--- src/rtl/mem_stage_ctrl.sv ---
// Registered MEM pipeline stage: ALU passthrough to writeback plus load/store sequencing with a valid/done handshake.
// Optional misaligned-access trap is enabled by defining MEM_MISALIGN_TRAP_EN.
module mem_stage_ctrl #(
    parameter int XLEN    = 32,
    parameter int RADDR_W = 5
) (
    input  logic               clk,
    input  logic               rst,
    input  logic               rdy,
    input  logic               in_valid,
    output logic               in_ready,
    input  logic               in_is_mem,
    input  logic [3:0]         in_op,
    input  logic [XLEN-1:0]    in_addr,
    input  logic [XLEN-1:0]    in_data,
    input  logic [RADDR_W-1:0] in_rd_addr,
    input  logic               in_rd_en,
    output logic               mem_req,
    output logic               mem_we,
    output logic [XLEN-1:0]    mem_addr,
    output logic [3:0]         mem_nbytes,
    output logic [XLEN-1:0]    mem_wdata,
    input  logic [XLEN-1:0]    mem_rdata,
    input  logic               mem_done,
`ifdef MEM_MISALIGN_TRAP_EN
    output logic               exc_valid,
    output logic               exc_store,
    output logic [XLEN-1:0]    exc_addr,
`endif
    output logic               wb_valid,
    output logic               wb_rd_en,
    output logic [RADDR_W-1:0] wb_rd_addr,
    output logic [XLEN-1:0]    wb_rd_data
);

    typedef enum logic [1:0] {IDLE, BUSY, RESP} state_t;

    state_t state, next_state;

    logic               uns_q;
    logic               rd_en_q;
    logic               mis_q;
    logic [RADDR_W-1:0] rd_addr_q;
    logic [XLEN-1:0]    rdata_q;
    logic [3:0]         in_nbytes;
    logic               accept;
    logic               mis_in;

    function automatic logic [3:0] size_to_nbytes(input logic [1:0] size);
        case (size)
            2'd0:    return 4'd1;
            2'd1:    return 4'd2;
            2'd2:    return 4'd4;
            default: return (XLEN == 64) ? 4'd8 : 4'd4;
        endcase
    endfunction

    function automatic logic [XLEN-1:0] byte_mask(input logic [3:0] nbytes);
        logic [XLEN-1:0] m;
        m = '0;
        for (int i = 0; i < XLEN / 8; i++) begin
            if (i < int'(nbytes)) m[8*i +: 8] = 8'hFF;
        end
        return m;
    endfunction

    // Sign bit is the top bit of the accessed bytes; unsigned loads zero-fill instead.
    function automatic logic [XLEN-1:0] extend_load(input logic [XLEN-1:0] d,
                                                    input logic [3:0] nbytes,
                                                    input logic uns);
        logic            sign;
        logic [XLEN-1:0] m;
        case (nbytes)
            4'd1:    sign = d[7];
            4'd2:    sign = d[15];
            4'd4:    sign = d[31];
            default: sign = d[XLEN-1];
        endcase
        m = byte_mask(nbytes);
        return (d & m) | ((sign && !uns) ? ~m : '0);
    endfunction

    assign in_ready  = (state == IDLE);
    assign accept    = in_valid && in_ready;
    assign in_nbytes = size_to_nbytes(in_op[1:0]);

`ifdef MEM_MISALIGN_TRAP_EN
    function automatic logic is_misaligned(input logic [2:0] a, input logic [3:0] nbytes);
        case (nbytes)
            4'd2:    return a[0];
            4'd4:    return a[1:0] != 2'b00;
            4'd8:    return a[2:0] != 3'b000;
            default: return 1'b0;
        endcase
    endfunction

    assign mis_in = is_misaligned(in_addr[2:0], in_nbytes);
`else
    assign mis_in = 1'b0;
`endif

    always_ff @(posedge clk) begin
        if (rst)      state <= IDLE;
        else if (rdy) state <= next_state;
    end

    always_comb begin
        next_state = state;
        case (state)
            IDLE:    if (accept && in_is_mem) next_state = mis_in ? RESP : BUSY;
            BUSY:    if (mem_done) next_state = RESP;
            RESP:    next_state = IDLE;
            default: next_state = IDLE;
        endcase
    end

    // The mem_* registers double as the latched operation for the response slot.
    always_ff @(posedge clk) begin
        if (rst) begin
            mem_req    <= 1'b0;
            mem_we     <= 1'b0;
            mem_addr   <= '0;
            mem_nbytes <= '0;
            mem_wdata  <= '0;
            wb_valid   <= 1'b0;
            wb_rd_en   <= 1'b0;
            wb_rd_addr <= '0;
            wb_rd_data <= '0;
            uns_q      <= 1'b0;
            rd_en_q    <= 1'b0;
            mis_q      <= 1'b0;
            rd_addr_q  <= '0;
            rdata_q    <= '0;
`ifdef MEM_MISALIGN_TRAP_EN
            exc_valid  <= 1'b0;
            exc_store  <= 1'b0;
            exc_addr   <= '0;
`endif
        end else if (rdy) begin
            wb_valid <= 1'b0;
`ifdef MEM_MISALIGN_TRAP_EN
            exc_valid <= 1'b0;
`endif
            case (state)
                IDLE: begin
                    if (accept && !in_is_mem) begin
                        wb_valid   <= 1'b1;
                        wb_rd_en   <= in_rd_en && (in_rd_addr != '0);
                        wb_rd_addr <= in_rd_addr;
                        wb_rd_data <= in_data;
                    end else if (accept) begin
                        mem_req    <= !mis_in;
                        mem_we     <= in_op[3];
                        uns_q      <= in_op[2];
                        mem_nbytes <= in_nbytes;
                        mem_addr   <= in_addr;
                        mem_wdata  <= in_data & byte_mask(in_nbytes);
                        rd_addr_q  <= in_rd_addr;
                        rd_en_q    <= in_rd_en;
                        mis_q      <= mis_in;
                    end
                end
                BUSY: begin
                    if (mem_done) begin
                        mem_req <= 1'b0;
                        if (!mem_we) rdata_q <= mem_rdata;
                    end
                end
                RESP: begin
                    wb_valid   <= 1'b1;
                    wb_rd_addr <= rd_addr_q;
                    wb_rd_en   <= rd_en_q && !mem_we && !mis_q && (rd_addr_q != '0);
                    wb_rd_data <= (mem_we || mis_q) ? '0 : extend_load(rdata_q, mem_nbytes, uns_q);
`ifdef MEM_MISALIGN_TRAP_EN
                    exc_valid  <= mis_q;
                    exc_store  <= mem_we;
                    exc_addr   <= mem_addr;
`endif
                end
                default: ;
            endcase
        end
    end

endmodule

--- config.mk ---
export PLATFORM = ihp-sg13g2
export DESIGN_NAME = mem_stage_ctrl
export DESIGN_NICKNAME = d
export VERILOG_FILES = /design/src/rtl/mem_stage_ctrl.sv
export SDC_FILE = /design/constraint.sdc
export NUM_CORES = 1
export LEC_CHECK = 0
export BUFFER_PORTS_ARGS = -buffer_cell sg13g2_buf_2
export CORE_MARGIN = 20
export CORE_UTILIZATION = 36
export DETAILED_ROUTE_END_ITERATION = 7
export SETUP_SLACK_MARGIN = 0.3
export SYNTH_ARGS = -nofsm -noshare
export SYNTH_HDL_FRONTEND = slang
export SYNTH_SLANG_ARGS = --single-unit
export TNS_END_PERCENT = 1
--- constraint.sdc ---
create_clock -name clk -period 1 [get_ports clk]
set_input_delay 0.2 -clock clk [delete_from_list [all_inputs] [get_ports clk]]
set_output_delay 0.2 -clock clk [all_outputs]
set_load 0.02 [all_outputs]
--- ihp-sg13g2_excerpts/config.mk ---
# Some lines of ihp-sg13g2/config.mk
# The design's config.mk overrides what is set with ?=.
export DONT_USE_CELLS += \
sg13g2_lgcp_1 \
sg13g2_sighold \
sg13g2_slgcp_1 \
sg13g2_dfrbp_2
export CORE_MARGIN ?= 17.5
export PLACE_DENSITY ?= 0.65
export MIN_ROUTING_LAYER    ?= Metal2
export MAX_ROUTING_LAYER    ?= Metal5
--- ihp-sg13g2_excerpts/tech.lef ---
# Some lines of ihp-sg13g2/lef/sg13g2_tech.lef
LAYER Metal2
  TYPE ROUTING ;
  DIRECTION VERTICAL ;
  PITCH 0.48 ;
  WIDTH 0.20 ;
END Metal2
LAYER Metal3
  TYPE ROUTING ;
  DIRECTION HORIZONTAL ;
  PITCH 0.42 ;
  WIDTH 0.20 ;
END Metal3
LAYER Metal4
  TYPE ROUTING ;
  DIRECTION VERTICAL ;
  PITCH 0.48 ;
  WIDTH 0.20 ;
END Metal4
LAYER Metal5
  TYPE ROUTING ;
  DIRECTION HORIZONTAL ;
  PITCH 0.42 ;
  WIDTH 0.20 ;
END Metal5
# Some lines of ihp-sg13g2/lef/sg13g2_stdcell.lef
SITE CoreSite
  CLASS CORE ;
  SIZE 0.48 BY 3.78 ;
END CoreSite
--- ihp-sg13g2_excerpts/setRC.tcl ---
# Some lines of ihp-sg13g2/setRC.tcl
# Resistance in kohm and capacitance in pF, per um of wire. Final timing uses extracted values instead.
set_layer_rc -layer Metal2 -resistance 2.53519E-03 -capacitance 1.69121E-04
set_layer_rc -layer Metal3 -resistance 1.54329E-03 -capacitance 1.82832E-04
set_layer_rc -layer Metal4 -resistance 6.31424E-04 -capacitance 1.66454E-04
set_layer_rc -layer Metal5 -resistance 6.84051E-04 -capacitance 8.57431E-05
set_wire_rc -signal -resistance 2.07259E-03 -capacitance 1.73072E-04
set_wire_rc -clock -resistance 2.48603E-03 -capacitance 1.44812E-04
--- ihp-sg13g2_excerpts/cells.lib ---
/* Parts of the Liberty data used for synthesis and timing (excerpt, values as in the source).
   Cells: for some kinds of gate, the type with the most total area after synthesis of the first
   run. Some cells of the worst setup path after synthesis of the first run are included. Some of
   that path's arcs have their delay table, in full. Of an arc's conditions, only those that set its
   delay on the path are kept. Other cells, attributes and tables are omitted. */
/* ihp-sg13g2/lib/sg13g2_stdcell_typ_1p20V_25C.lib */
library (sg13g2_stdcell_typ_1p20V_25C) {
  delay_model : table_lookup;
  capacitive_load_unit (1,pf);
  leakage_power_unit : "1pW";
  time_unit : "1ns";
  voltage_unit : "1V";
  nom_temperature : 25;
  nom_voltage : 1.2;
  operating_conditions (sg13g2_stdcell_typ_1p20V_25C) {
    process : 1;
    temperature : 25;
    voltage : 1.2;
  }
  lu_table_template (TIMING_DELAY_7x7ds1) {
    variable_1 : input_net_transition;
    variable_2 : total_output_net_capacitance;
  }
  cell (sg13g2_a21oi_1) {
    area : 9.072;
    cell_leakage_power : 114.477;
    pin (Y) {
      direction : "output";
      function : "!((A1*A2)+B1)";
    }
    pin (A1) {
      direction : "input";
      capacitance : 0.00301392;
    }
    pin (A2) {
      direction : "input";
      capacitance : 0.00304949;
    }
    pin (B1) {
      direction : "input";
      capacitance : 0.00287829;
    }
  }
  cell (sg13g2_a221oi_1) {
    area : 14.5152;
    pin (Y) {
      direction : "output";
      function : "!((A1*A2)+(B1*B2)+C1)";
      timing () {
        related_pin : "A2";
        timing_sense : negative_unate;
        timing_type : combinational;
        when : "(A1 * B1 * !B2 * !C1)";
        cell_rise (TIMING_DELAY_7x7ds1) {
          index_1 ("0.0186, 0.0966, 0.174, 0.3294, 0.6408, 1.263, 2.5074");
          index_2 ("0.001, 0.0234, 0.039, 0.0648, 0.108, 0.18, 0.3");
          values ( \
            "0.118621, 0.318279, 0.455509, 0.682144, 1.06126, 1.69295, 2.74547", \
            "0.148888, 0.349803, 0.48724, 0.714417, 1.09371, 1.72585, 2.77782", \
            "0.16945, 0.373222, 0.510878, 0.738071, 1.11769, 1.74922, 2.80309", \
            "0.200227, 0.415539, 0.554807, 0.782205, 1.16219, 1.79458, 2.84683", \
            "0.241427, 0.486626, 0.633852, 0.867223, 1.24912, 1.88153, 2.93511", \
            "0.2868, 0.592015, 0.759565, 1.01333, 1.41199, 2.05194, 3.10514", \
            "0.339234, 0.742133, 0.949066, 1.24206, 1.68704, 2.36914, 3.44898" \
          );
        }
      }
    }
    pin (A1) {
      direction : "input";
      capacitance : 0.00296655;
    }
    pin (A2) {
      direction : "input";
      capacitance : 0.00300247;
    }
    pin (B1) {
      direction : "input";
      capacitance : 0.00292453;
    }
    pin (B2) {
      direction : "input";
      capacitance : 0.00302059;
    }
    pin (C1) {
      direction : "input";
      capacitance : 0.0028559;
    }
  }
  cell (sg13g2_dfrbpq_1) {
    area : 48.9888;
    cell_leakage_power : 510.516;
    pin (Q) {
      direction : "output";
      function : "IQ";
      timing () {
        related_pin : "CLK";
        timing_sense : non_unate;
        timing_type : rising_edge;
        cell_rise (TIMING_DELAY_7x7ds1) {
          index_1 ("0.0186, 0.0966, 0.174, 0.3294, 0.6408, 1.263, 2.5074");
          index_2 ("0.001, 0.0234, 0.039, 0.0648, 0.108, 0.18, 0.3");
          values ( \
            "0.156312, 0.221556, 0.264872, 0.336742, 0.456284, 0.655461, 0.98727", \
            "0.193883, 0.259702, 0.303134, 0.374646, 0.494267, 0.693571, 1.02603", \
            "0.219552, 0.28525, 0.328671, 0.400172, 0.519756, 0.718981, 1.05283", \
            "0.258003, 0.323679, 0.367198, 0.438686, 0.558207, 0.75734, 1.0894", \
            "0.313349, 0.378983, 0.422406, 0.494019, 0.613563, 0.812697, 1.14462", \
            "0.389671, 0.455303, 0.498808, 0.570266, 0.689911, 0.889149, 1.22102", \
            "0.492522, 0.55849, 0.601935, 0.673454, 0.793027, 0.992345, 1.32417" \
          );
        }
      }
    }
    pin (CLK) {
      direction : "input";
      capacitance : 0.00276968;
    }
    pin (D) {
      direction : "input";
      capacitance : 0.00141962;
    }
    pin (RESET_B) {
      direction : "input";
      capacitance : 0.00508666;
    }
    ff (IQ,IQN) {
      clear : "RESET_B'";
      clocked_on : "CLK";
      next_state : "D";
    }
  }
  cell (sg13g2_nand2_1) {
    area : 7.2576;
    cell_leakage_power : 81.2456;
    pin (Y) {
      direction : "output";
      function : "!(A*B)";
    }
    pin (A) {
      direction : "input";
      capacitance : 0.00288593;
    }
    pin (B) {
      direction : "input";
      capacitance : 0.00297812;
    }
  }
  cell (sg13g2_or2_1) {
    area : 9.072;
    pin (X) {
      direction : "output";
      function : "(A+B)";
      timing () {
        related_pin : "B";
        timing_sense : positive_unate;
        timing_type : combinational;
        cell_rise (TIMING_DELAY_7x7ds1) {
          index_1 ("0.0186, 0.0966, 0.174, 0.3294, 0.6408, 1.263, 2.5074");
          index_2 ("0.001, 0.0234, 0.039, 0.0648, 0.108, 0.18, 0.3");
          values ( \
            "0.0521907, 0.117816, 0.161141, 0.232647, 0.352077, 0.551049, 0.882594", \
            "0.0863646, 0.152687, 0.196159, 0.267878, 0.387377, 0.586647, 0.917926", \
            "0.107793, 0.174958, 0.218268, 0.289655, 0.40913, 0.608383, 0.940146", \
            "0.137422, 0.208057, 0.251153, 0.322367, 0.44155, 0.640166, 0.97187", \
            "0.17784, 0.256269, 0.299015, 0.369789, 0.488455, 0.687615, 1.01918", \
            "0.228646, 0.320902, 0.363674, 0.434384, 0.553135, 0.751489, 1.08225", \
            "0.29044, 0.405485, 0.452266, 0.524548, 0.644337, 0.84397, 1.17449" \
          );
        }
      }
    }
    pin (A) {
      direction : "input";
      capacitance : 0.00246875;
    }
    pin (B) {
      direction : "input";
      capacitance : 0.00229712;
    }
  }
}
# Use of the excerpt's cells after synthesis of the first run
synth_cell_usage:
  columns: ["cell_type", "count", "area_um2"]
  rows:
  - ["dfrbpq_1", 149, 7299.3]
  - ["nand2_1", 192, 1393.5]
  - ["a21oi_1", 114, 1034.2]
  - ["a221oi_1", 33, 479.0]
  - ["or2_1", 6, 54.4]
  - ["types not in the excerpt (25)", 284, 3122.5]
  - ["total", 778, 13383.0]

# Slew, load and delay along the worst setup path after synthesis of the first run
# Ideal clock, no wire load.
synth_path_start:
  path_kind: "reg-to-reg"
  launch_clk_at_ns: 0.0000
synth_arcs:
  columns: ["cell_type", "pins", "edge_in_out", "input_transition_ns", "fanout", "load_cap_pF", "cell_delay_ns", "out_arrival_ns"]
  rows:
  - ["dfrbpq_1", "CLK to Q", "rise to rise", 0.0000, 2, 0.0287, 0.2272, 0.2272]
  - ["buf_8", "A to X", "rise to rise", 0.1244, 10, 0.0311, 0.1146, 0.3418]
  - ["or2_1", "B to X", "rise to rise", 0.0336, 1, 0.0039, 0.0672, 0.4089]
  - ["buf_4", "A to X", "rise to rise", 0.0300, 9, 0.0271, 0.0983, 0.5073]
  - ["or2_1", "B to X", "rise to rise", 0.0443, 1, 0.0027, 0.0683, 0.5756]
  - ["buf_2", "A to X", "rise to rise", 0.0237, 8, 0.0248, 0.0950, 0.6706]
  - ["a21oi_1", "A2 to Y", "rise to fall", 0.0613, 1, 0.0030, 0.0682, 0.7387]
  - ["a221oi_1", "A2 to Y", "fall to rise", 0.0431, 1, 0.0014, 0.1318, 0.8705]
synth_capture:
  t_arrival_ns: 0.8705
  required_ns: 0.8619
  setup_slack_ns: -0.0086

==> results.ini, run 1 <==
[setup_path]
cp.arrival_ns = 1.32
critPathMaxFanout = 8
reg2reg_from = state[0]
crit_start = state[0]
cp_common_cell = buf_8
r2r-end = wb_rd_data[21]
worst-r2r-cell-count = 7
slowest_delay_ns = 0.20
cp-endpoint = wb_rd_data[21]
critPathCaptureType = flop
cp.required_ns = 1.22
r2r_slack_ns = -0.1
crit_type = flop to flop
cp_cell_sequence = buf_8 > nand2b_1 > a21o_1 > buf_8 > buf_8 > nand2_1 > a221oi_1
critPathLaunchType = flop
worst_path_max_delay_cell = dfrbpq_2

[layout]
utilization_pct = 62.0
fillCellCount = 1758
mostFrequentLayoutCells = 183 x buf_8, 172 x nand2_1, 149 x tiehi
diodes = 0
multi_input_area_um2 = 5370
syn_to_final_growth_pct = 68.5
final_common_cell = buf_8
regArea_um2 = 7470
layout.nets = 1444
drive_gt1_share_pct = 42.5

[power_and_ir_drop]
sw_frac_of_total_pct = 17.3
totalPowerFinal_mw = 16.9
power_leakage_nw = 1120
p_seq_share_pct = 49.8
internal_power_mw = 14.0
combPwrFrac_pct = 9.1
power.density_nw_per_um2 = 749
p_switching_mw = 2.91
ir_drop_v = 0.0357
power.clock.fraction_pct = 41.1

[clocking]
cts_sinks = 149
insertion_delay_ns = 0.37
cts_buffer_depth = 3
cts_buffers = 49
root_buffer = buf_8
cts_tree = done
clk_pin_slew_ns = 0.03
htree_num_levels = 5

[yosys]
syn_area_per_cell_um2 = 17.2
yosysWarnings = 1
synth_top_area_share_pct = 54.5
synth_seq_cells = 149
ys.flop_type = dfrbpq_1
yosysTopAreaCell = dfrbpq_1
syn_inst = 778
ys_types = 30
synth.area.top_cells = dfrbpq_1 55%, nand2_1 10%, a21oi_1 7.7%, a21oi_2 3.8%, a221oi_1 3.6%
netlist_area_um2 = 13400
synth-seq-area-share_pct = 54.5

[timing]
setup_viol = 101
max-slew-margin-rel_pct = 91.7
rsz0062_at_grt = true
worst_slack_ns = -0.0992
tightest_slew_ns = 0.207
finClkSkew_ns = 0.00661
timing.fmax_mhz = 910
min_period_ns = 1.10
fanout_violations = 1
post-route-period-util_pct = 110
finalMaxSlewViolations = 0
hold_viol_final = 0

[route]
wl_metal2_mm = 20.5
highest_layer = Metal4
routed_wl_mm = 37.4
vias = 7172
drt-vias-per-instance = 5.34
metal4_length_mm = 1.47
drtIter0Drc = 317
routedWlPerCell_um = 27.8
first_pass_iters = 4
drc = 0
ant_nets = 0
wl_metal3_mm = 15.4

[run]
cap_viol_max_count = 0

[status]
violations = fanout limit, setup timing
outcome = finished with violations

[place]
port_buffers = 220
place_hpwl_mm = 27.3
gp_congestion = 0.544
dp_worst_setup_slack_ns = -0.160

[floorplan]
die_y_um = 233
n_tap_cell = 0
start_util_pct = 36.8
die_w_um = 233
ios = 222
fp-row-count = 50
core-area_um2 = 36400
die-area_um2 = 54200

[min_path]
hp-class = input port to flop

[global_routing]
antenna_found_initial = 0
track_usage_pct = 8.89
overflow = 0
grt_pass1_wl_mm = 54.8
grt_pass1_vias = 7553
grt_max_degree = 17

[worst min-delay path by stage]
| stage | slack (ns) | cells after the start | to | start |
|---|---|---|---|---|
| finish | 0.02 | 3 | rdata_q[0] | mem_rdata[0] |
| global route | 0.001 | 3 | rd_addr_q[0] | in_rd_addr[0] |
| CTS | 0.0005 | 3 | rd_en_q | in_rd_en |
| detailed placement | 0.28 | 2 | mem_wdata[30] | mem_wdata[30] |
| global placement | 0.28 | 2 | mem_wdata[31] | mem_wdata[31] |
| floorplan | 0.28 | 2 | uns_q | uns_q |
[synthesized netlist by cell type, drive strengths merged, types with 2 or more instances]
| cell type | n |
|---|---|
| nand2b | 9 |
| nor2b | 2 |
| inv | 4 |
| or2 | 6 |
| a21o | 2 |
| mux2 | 5 |
| nor2 | 17 |
| nor3 | 9 |
| and2 | 33 |
| a21oi | 149 |
| nand3 | 24 |
| nor4 | 2 |
| nand3b | 3 |
| a221oi | 33 |
| o21ai | 35 |
| nand2 | 222 |
| dfrbpq | 149 |
| buf | 69 |
[repair_timing]
item | 4_1_cts | 5_1_grt
setup buffers | 6 | 0
cloned | 0 | 0
hold buffers | 74 | 3
resized for setup | 201 | 92
setup endpoints to repair | 258 | 258
pin swaps | 66 | 7
endpoints found under the hold margin | 74 | 3
[power by group through the flow]
stage               clock, mW  sequential (mW)  combinational [mW]
floorplan                   0             8.46               0.471
global placement            0             8.40                1.06
detailed placement          0             8.40                1.07
CTS                      7.03             8.38                1.45
global route             7.34             8.41                1.65
finish                   6.94             8.41                1.53
[area by class of cell]
type / instances / area share (%)
clock inverters: 11 / 0.266
clock buffers: 50 / 6.70
flip-flops and latches: 149 / 33.1
tie cells: 150 / 4.83
multi-input cells: 554 / 23.8
repair buffers: 424 / 31.1
inverters: 4 / 0.0966
[per-stage QoR]
| step | TNS [ns] | area, um2 | instances | hold WS (ns) |
|---|---|---|---|---|
| 2_1_floorplan | 0 | 14500 | 926 | 0.276 |
| 3_3_place_gp | -13.09 | 17300 | 1198 | 0.283 |
| 3_5_place_dp | -13.94 | 17300 | 1198 | 0.285 |
| 4_1_cts | -4.64 | 22000 | 1339 | 0.000532 |
| 5_1_grt | -11.08 | 22500 | 1342 | 0.00145 |
| 6_report | -2.63 | 22500 | 1342 | 0.0214 |
[metal layers]
layer | global-route usage, % | up-vias
Metal2 | 22.7 | 3275
Metal1 | - | 3736
Metal3 | 13.4 | 161
Metal4 | 0.531 | 0
Metal5 | 0 | -
[critical path, delay by kind of cell (launching register included)]
kind | cells | cell delay (ns)
simple gates | 2 | 0.17
buf+inv | 3 | 0.28
flops | 1 | 0.20
compound gates | 2 | 0.30
[flip-flops by register name (all words and copies together) (netlist names)]
signal      flops
wb_rd_addr      5
mem_addr       32
state           2
mem_nbytes      3
mem_wdata      32
uns_q           1
rd_en_q         1
wb_rd_en        1
mem_req         1
rd_addr_q       5
wb_valid        1
wb_rd_data     32
mem_we          1
rdata_q        32
[kinds of logic after synthesis]
logic type,after synthesis,synth area share [%]
other,2,0.108
AND/OR/NAND/NOR,328,20.1
buffers and inverters,73,6.77
flip-flops,149,54.5
multiplexers,5,0.678
AO/OA/AOI/OAI,220,17.7
XOR/XNOR,1,0.108
Power figures use the tool's default switching activity.
==> run 2, diff against run 1 <==
Settings changed: PLACE_DENSITY set to 0.55.
==> results.ini, run 2 (synthesis gave the netlist of run 1 again) <==
[status]
outcome = finished with violations
violations = fanout limit, setup timing

[floorplan]
fp-row-count = 50  ; unchanged
n_tap_cell = 0  ; unchanged
ios = 222  ; unchanged
die_y_um = 233  ; unchanged
die_w_um = 233  ; unchanged
die-area_um2 = 54200  ; unchanged
start_util_pct = 36.8  ; unchanged
core-area_um2 = 36400  ; unchanged

[clocking]
cts_buffer_depth = 3  ; unchanged
htree_num_levels = 5  ; unchanged
clk_pin_slew_ns = 0.03  ; about the same
cts_sinks = 149  ; unchanged
cts_tree = done
insertion_delay_ns = 0.37  ; about the same
cts_buffers = 49  ; unchanged
root_buffer = buf_8

[power_and_ir_drop]
internal_power_mw = 13.9  ; -0.22%
ir_drop_v = 0.0365  ; +2.2%
sw_frac_of_total_pct = 17.1  ; -0.20 points
power.density_nw_per_um2 = 750  ; +0.24%
totalPowerFinal_mw = 16.8  ; -0.47%
power_leakage_nw = 1100  ; -2.1%
p_seq_share_pct = 50.0  ; +0.2 points
power.clock.fraction_pct = 41.1  ; about the same
p_switching_mw = 2.86  ; -1.6%
combPwrFrac_pct = 8.9  ; -0.2 points

[layout]
multi_input_area_um2 = 5320  ; -0.98%
fin_cells = 1356  ; +1.0%
diodes = 0  ; unchanged
mostFrequentLayoutCells = 175 x nand2_1, 164 x buf_8, 158 x buf_2
drive_gt1_share_pct = 40.5  ; -2.1 points
regArea_um2 = 7440  ; -0.36%
final_common_cell = nand2_1
layout.nets = 1458  ; +0.97%
syn_to_final_growth_pct = 67.3
fillCellCount = 1870  ; +6.4%

[route]
first_pass_iters = 5  ; +1
routedWlPerCell_um = 26.9  ; -3.4%
vias = 6987  ; -2.6%
routed_wl_mm = 36.5  ; -2.4%
drt-vias-per-instance = 5.15  ; -3.6%
wl_metal2_mm = 19.2  ; -6.2%
ant_nets = 0  ; unchanged
metal4_length_um = 476  ; -68%
wl_metal3_mm = 16.8  ; +9.0%
drc = 0  ; unchanged
drtIter0Drc = 227  ; -28%

[timing]
worst_slack_ns = -0.0476  ; +0.0516 ns
hold_viol_final = 0  ; unchanged
finClkSkew_ns = 0.00568  ; -0.000933 ns
min_period_ns = 1.05  ; -0.0516 ns
post-route-period-util_pct = 105  ; -5.2 points
rsz0062_at_grt = true
max-slew-margin-rel_pct = 91.9  ; +0.19 points
finalMaxSlewViolations = 0  ; unchanged
fanout_violations = 1  ; unchanged
fin_tns_setup_ns = -0.799  ; +1.83 ns
tightest_slew_ns = 0.203  ; -0.00484 ns
setup_viol = 61  ; -40%
timing.fmax_mhz = 955  ; +4.9%

[setup_path]
slowest_delay_ns = 0.20  ; about the same
worst_path_max_delay_cell = dfrbpq_2
critPathMaxFanout = 8  ; unchanged
critPathLaunchType = flop
cp.required_ns = 1.21  ; about the same
crit_buf_inv = 4  ; +1
critPathCaptureType = flop
path_delay_family = compound AO/OA/AOI/OAI gates
cp_cell_sequence = buf_4 > inv_2 > a21oi_2 > buf_8 > buf_8 > o21ai_1 > a221oi_1
cp_common_cell = buf_8
crit_type = flop to flop
cp.arrival_ns = 1.26  ; -0.06 ns

[place]
place_hpwl_mm = 27.8  ; +1.6%
gp_congestion = 0.566  ; +4.1%
port_buffers = 220  ; unchanged
dp_worst_setup_slack_ns = -0.171  ; -0.0106 ns
dp_cells = 1212  ; +1.2%

[global_routing]
grt_pass1_vias = 7615  ; +0.82%
antenna_found_initial = 0  ; unchanged
overflow = 0  ; unchanged
track_usage_pct = 8.87  ; -0.019 points
grt_use_metal2_pct = 21.3  ; -1.4 points
grt_use_metal4_pct = 0.129  ; -0.40 points
grt_max_degree = 17  ; unchanged
grt_pass1_wl_mm = 55.1  ; +0.49%
grtUsagemetal3_pct = 14.7  ; +1.3 points
grt.busiest_layer = Metal2

[run]
cap_viol_max_count = 0  ; unchanged

[min_path]
hp-class = input port to flop

[run 2: cell count changes in the layout (fill, tap and decap cells not counted), sizes merged]
cell         previous run  this run
dlygate4sd3            77        80
buf                   397       408
[run 2: worst register-to-register path, stage delays in order, from the launching register on]
cell and delay, ns:
dfrbpq_2 0.20, buf_4 0.10, inv_2 0.03, a21oi_2 0.11
buf_8 0.12, buf_8 0.09, o21ai_1 0.05, a221oi_1 0.18
[run 2: cell type report]
type                    instances  share of cell area, %
tie cells                     150                   4.86
clock buffers                  50                   6.75
flip-flops and latches        149                   33.2
multi-input cells             554                   23.8
inverters                       4                  0.105
clock inverters                11                  0.267
repair buffers                438                   31.0
[run 2: what timing repair did]
| item | 4_1_cts | 5_1_grt |
|---|---|---|
| setup buffers | 3 | 0 |
| pin swaps | 69 | 25 |
| endpoints found under the hold margin | 79 | 1 |
| gates resized for setup | 187 | 51 |
| endpoints found under the setup margin | 258 | 258 |
| hold buffers | 79 | 1 |
[run 2: path summary, 6_finish.rpt]
path	slack [ns]	cells past startpoint	start	to
max	-0.05	7	state[1]	wb_rd_data[10]
min reg2reg	0.29	2	mem_addr[13]	mem_addr[13]
max reg2reg	-0.05	7	state[1]	wb_rd_data[10]
min	0.03	3	in_addr[3]	mem_addr[3]
[run 2: per-layer routing]
layer	vias to the layer above	share of wire [%]
Metal2	3141	53
Metal1	3765	-
Metal5	-	0
Metal3	81	46
Metal4	0	1.3
[run 2: per-stage QoR]
stage	cell area [um2]	hold slack, ns	utilization [%]
2_1_floorplan	14500	0.276	-
3_3_place_gp	17500	0.281	48.1
3_5_place_dp	17500	0.286	48.1
4_1_cts	22000	0.0000312	60.5
5_1_grt	22400	0.00635	61.5
6_report	22400	0.0255	61.5
[run 2: power by group through the flow]
stage / logic [mW] / registers (mW) / clock network, mW
floorplan: 0.471 / 8.46 / 0
global placement: 1.08 / 8.40 / 0
detailed placement: 1.08 / 8.40 / 0
CTS: 1.45 / 8.39 / 7.01
global route: 1.62 / 8.40 / 7.29
finish: 1.50 / 8.40 / 6.90
==> run 3, diff against run 2 <==
Settings changed: SKIP_LAST_GASP set to 1.
==> results.ini, run 3 (synthesis gave the netlist of run 1 again) <==
[timing]
tightest_slew_ns = 0.222  ; +0.0197 ns
fanout_violations = 1  ; unchanged
timing.fmax_mhz = 964  ; +1.0%
finalMaxSlewViolations = 0  ; unchanged
max-slew-margin-rel_pct = 91.1  ; -0.79 points
finClkSkew_ns = 0.00544  ; -0.000235 ns
post-route-period-util_pct = 104  ; -1.1 points
min_period_ns = 1.04  ; -0.0106 ns
setup_viol = 75  ; +23%
worst_slack_ns = -0.0370  ; +0.0106 ns
hold_viol_final = 0  ; unchanged
rsz0062_at_grt = true
fin_tns_setup_ns = -0.840  ; -0.0408 ns

[clocking]
cts_tree = done
cts_sinks = 149  ; unchanged
insertion_delay_ns = 0.37  ; about the same
cts_buffers = 49  ; unchanged
htree_num_levels = 5  ; unchanged
root_buffer = buf_8
clk_pin_slew_ns = 0.03  ; about the same
cts_buffer_depth = 3  ; unchanged

[global_routing]
grt_pass1_vias = 7579  ; -0.47%
grt_max_degree = 17  ; unchanged
antenna_found_initial = 0  ; unchanged
track_usage_pct = 8.66  ; -0.21 points
grt_pass1_wl_mm = 53.7  ; -2.4%
overflow = 0  ; unchanged

[layout]
fillCellCount = 2036  ; +8.9%
drive_gt1_share_pct = 33.0  ; -7.5 points
diodes = 0  ; unchanged
syn_to_final_growth_pct = 53.7
layout.nets = 1456  ; -0.14%
mostFrequentLayoutCells = 244 x buf_2, 189 x nand2_1, 149 x tiehi
final_common_cell = buf_2
utilization_pct = 56.6  ; -5.0 points

[power_and_ir_drop]
p_switching_mw = 2.82  ; -1.6%
ir_drop_v = 0.0374  ; +2.3%
power.density_nw_per_um2 = 804  ; +7.1%
sw_frac_of_total_pct = 17.0  ; -0.019 points
internal_power_mw = 13.7  ; -1.5%
power_leakage_nw = 1140  ; +4.0%
combPwrFrac_pct = 7.9  ; -1.0 points
power.clock.fraction_pct = 41.7  ; +0.6 points
p_seq_share_pct = 50.4  ; +0.4 points

[route]
drt-vias-per-instance = 5.14  ; -0.18%
drtIter0Drc = 252  ; +11%
first_pass_iters = 4  ; -1
routed_wl_mm = 35.6  ; -2.5%
wl_metal2_mm = 18.2  ; -5.1%
drc = 0  ; unchanged
wl_metal3_mm = 16.9  ; +0.54%
metal4_length_um = 480  ; +0.84%
ant_nets = 0  ; unchanged
vias = 6964  ; -0.33%
routedWlPerCell_um = 26.3  ; -2.3%

[min_path]
hp-class = input port to flop

[setup_path]
critPathCaptureType = output port
slowest_delay_ns = 0.24  ; +0.04 ns
critPathMaxFanout = 5  ; -3
cp.arrival_ns = 0.84  ; -0.42 ns
critPathLaunchType = flop
crit_type = flop to output port
worst_path_max_delay_cell = dfrbpq_1
cp_cell_sequence = buf_1 > buf_2
cp.required_ns = 0.80  ; -0.41 ns

[floorplan]
fp-row-count = 50  ; unchanged
die_y_um = 233  ; unchanged
die_w_um = 233  ; unchanged
ios = 222  ; unchanged
start_util_pct = 36.8  ; unchanged
die-area_um2 = 54200  ; unchanged
core-area_um2 = 36400  ; unchanged
n_tap_cell = 0  ; unchanged

[status]
violations = fanout limit, setup timing
outcome = finished with violations

[run]
cap_viol_max_count = 0  ; unchanged

[place]
place_hpwl_mm = 27.8  ; unchanged
port_buffers = 220  ; unchanged
gp_congestion = 0.566  ; unchanged

run 3: changes by cell type in the layout (fill, tap and decap cells not counted), sizes merged:
| cell | before | now |
|---|---|---|
| dlygate4sd3 | 80 | 78 |
run 3: per-layer routing:
layer	share of wire (%)	vias to the layer above	GRT usage, %
Metal5	0	-	0
Metal1	-	3767	-
Metal4	1.3	0	0
Metal2	51	3115	20.5
Metal3	47	82	14.8
run 3: cell type report:
type | instances | area (um2) | share of cell area (%)
tie cells | 150 | 1090 | 5.29
inverters | 4 | 23.6 | 0.115
repair buffers | 436 | 5350 | 26.0
flip-flops and latches | 149 | 7310 | 35.5
clock buffers | 50 | 1510 | 7.35
clock inverters | 11 | 59.9 | 0.291
multi-input cells | 554 | 5240 | 25.5
run 3: repair_timing:
item / CTS / global route
pin swaps: 8 / 4
resized for setup: 14 / 11
setup buffers: 3 / 0
hold buffers: 77 / 1
endpoints found under the hold margin: 77 / 1
endpoints found under the setup margin: 258 / 258
run 3: stage by stage:
stage	power, mW	instances	worst slack [ns]	area, um2	hold slack [ns]
floorplan	8.94	926	0.0567	14500	0.276
global placement	9.48	1212	-0.152	17500	0.281
detailed placement	9.48	1212	-0.171	17500	0.286
CTS	16.6	1353	-0.0863	20500	0.0000653
global route	17.1	1354	-0.114	20600	0.00397
finish	16.5	1354	-0.0370	20600	0.0175
run 3: power by group through the flow:
| stage | registers (mW) | clock network (mW) | logic [mW] |
|---|---|---|---|
| after floorplan | 8.46 | 0 | 0.471 |
| after global placement | 8.40 | 0 | 1.08 |
| after detailed placement | 8.40 | 0 | 1.08 |
| after CTS | 8.34 | 7.00 | 1.29 |
| after global routing | 8.35 | 7.29 | 1.42 |
| final | 8.34 | 6.90 | 1.30 |
run 3: critical path: cells and delay by family (launching register included):
family | cells | cell delay (ns)
buf+inv | 2 | 0.23
flops | 1 | 0.24
run 3: final timing paths:
kind	from	cells past startpoint	to	slack [ns]
hold / removal	in_addr[3]	3	mem_addr[3]	0.02
hold reg to reg	mem_wdata[23]	2	mem_wdata[23]	0.29
setup / recovery	mem_we	2	mem_we	-0.04
setup reg to reg	state[0]	7	mem_addr[21]	-0.04
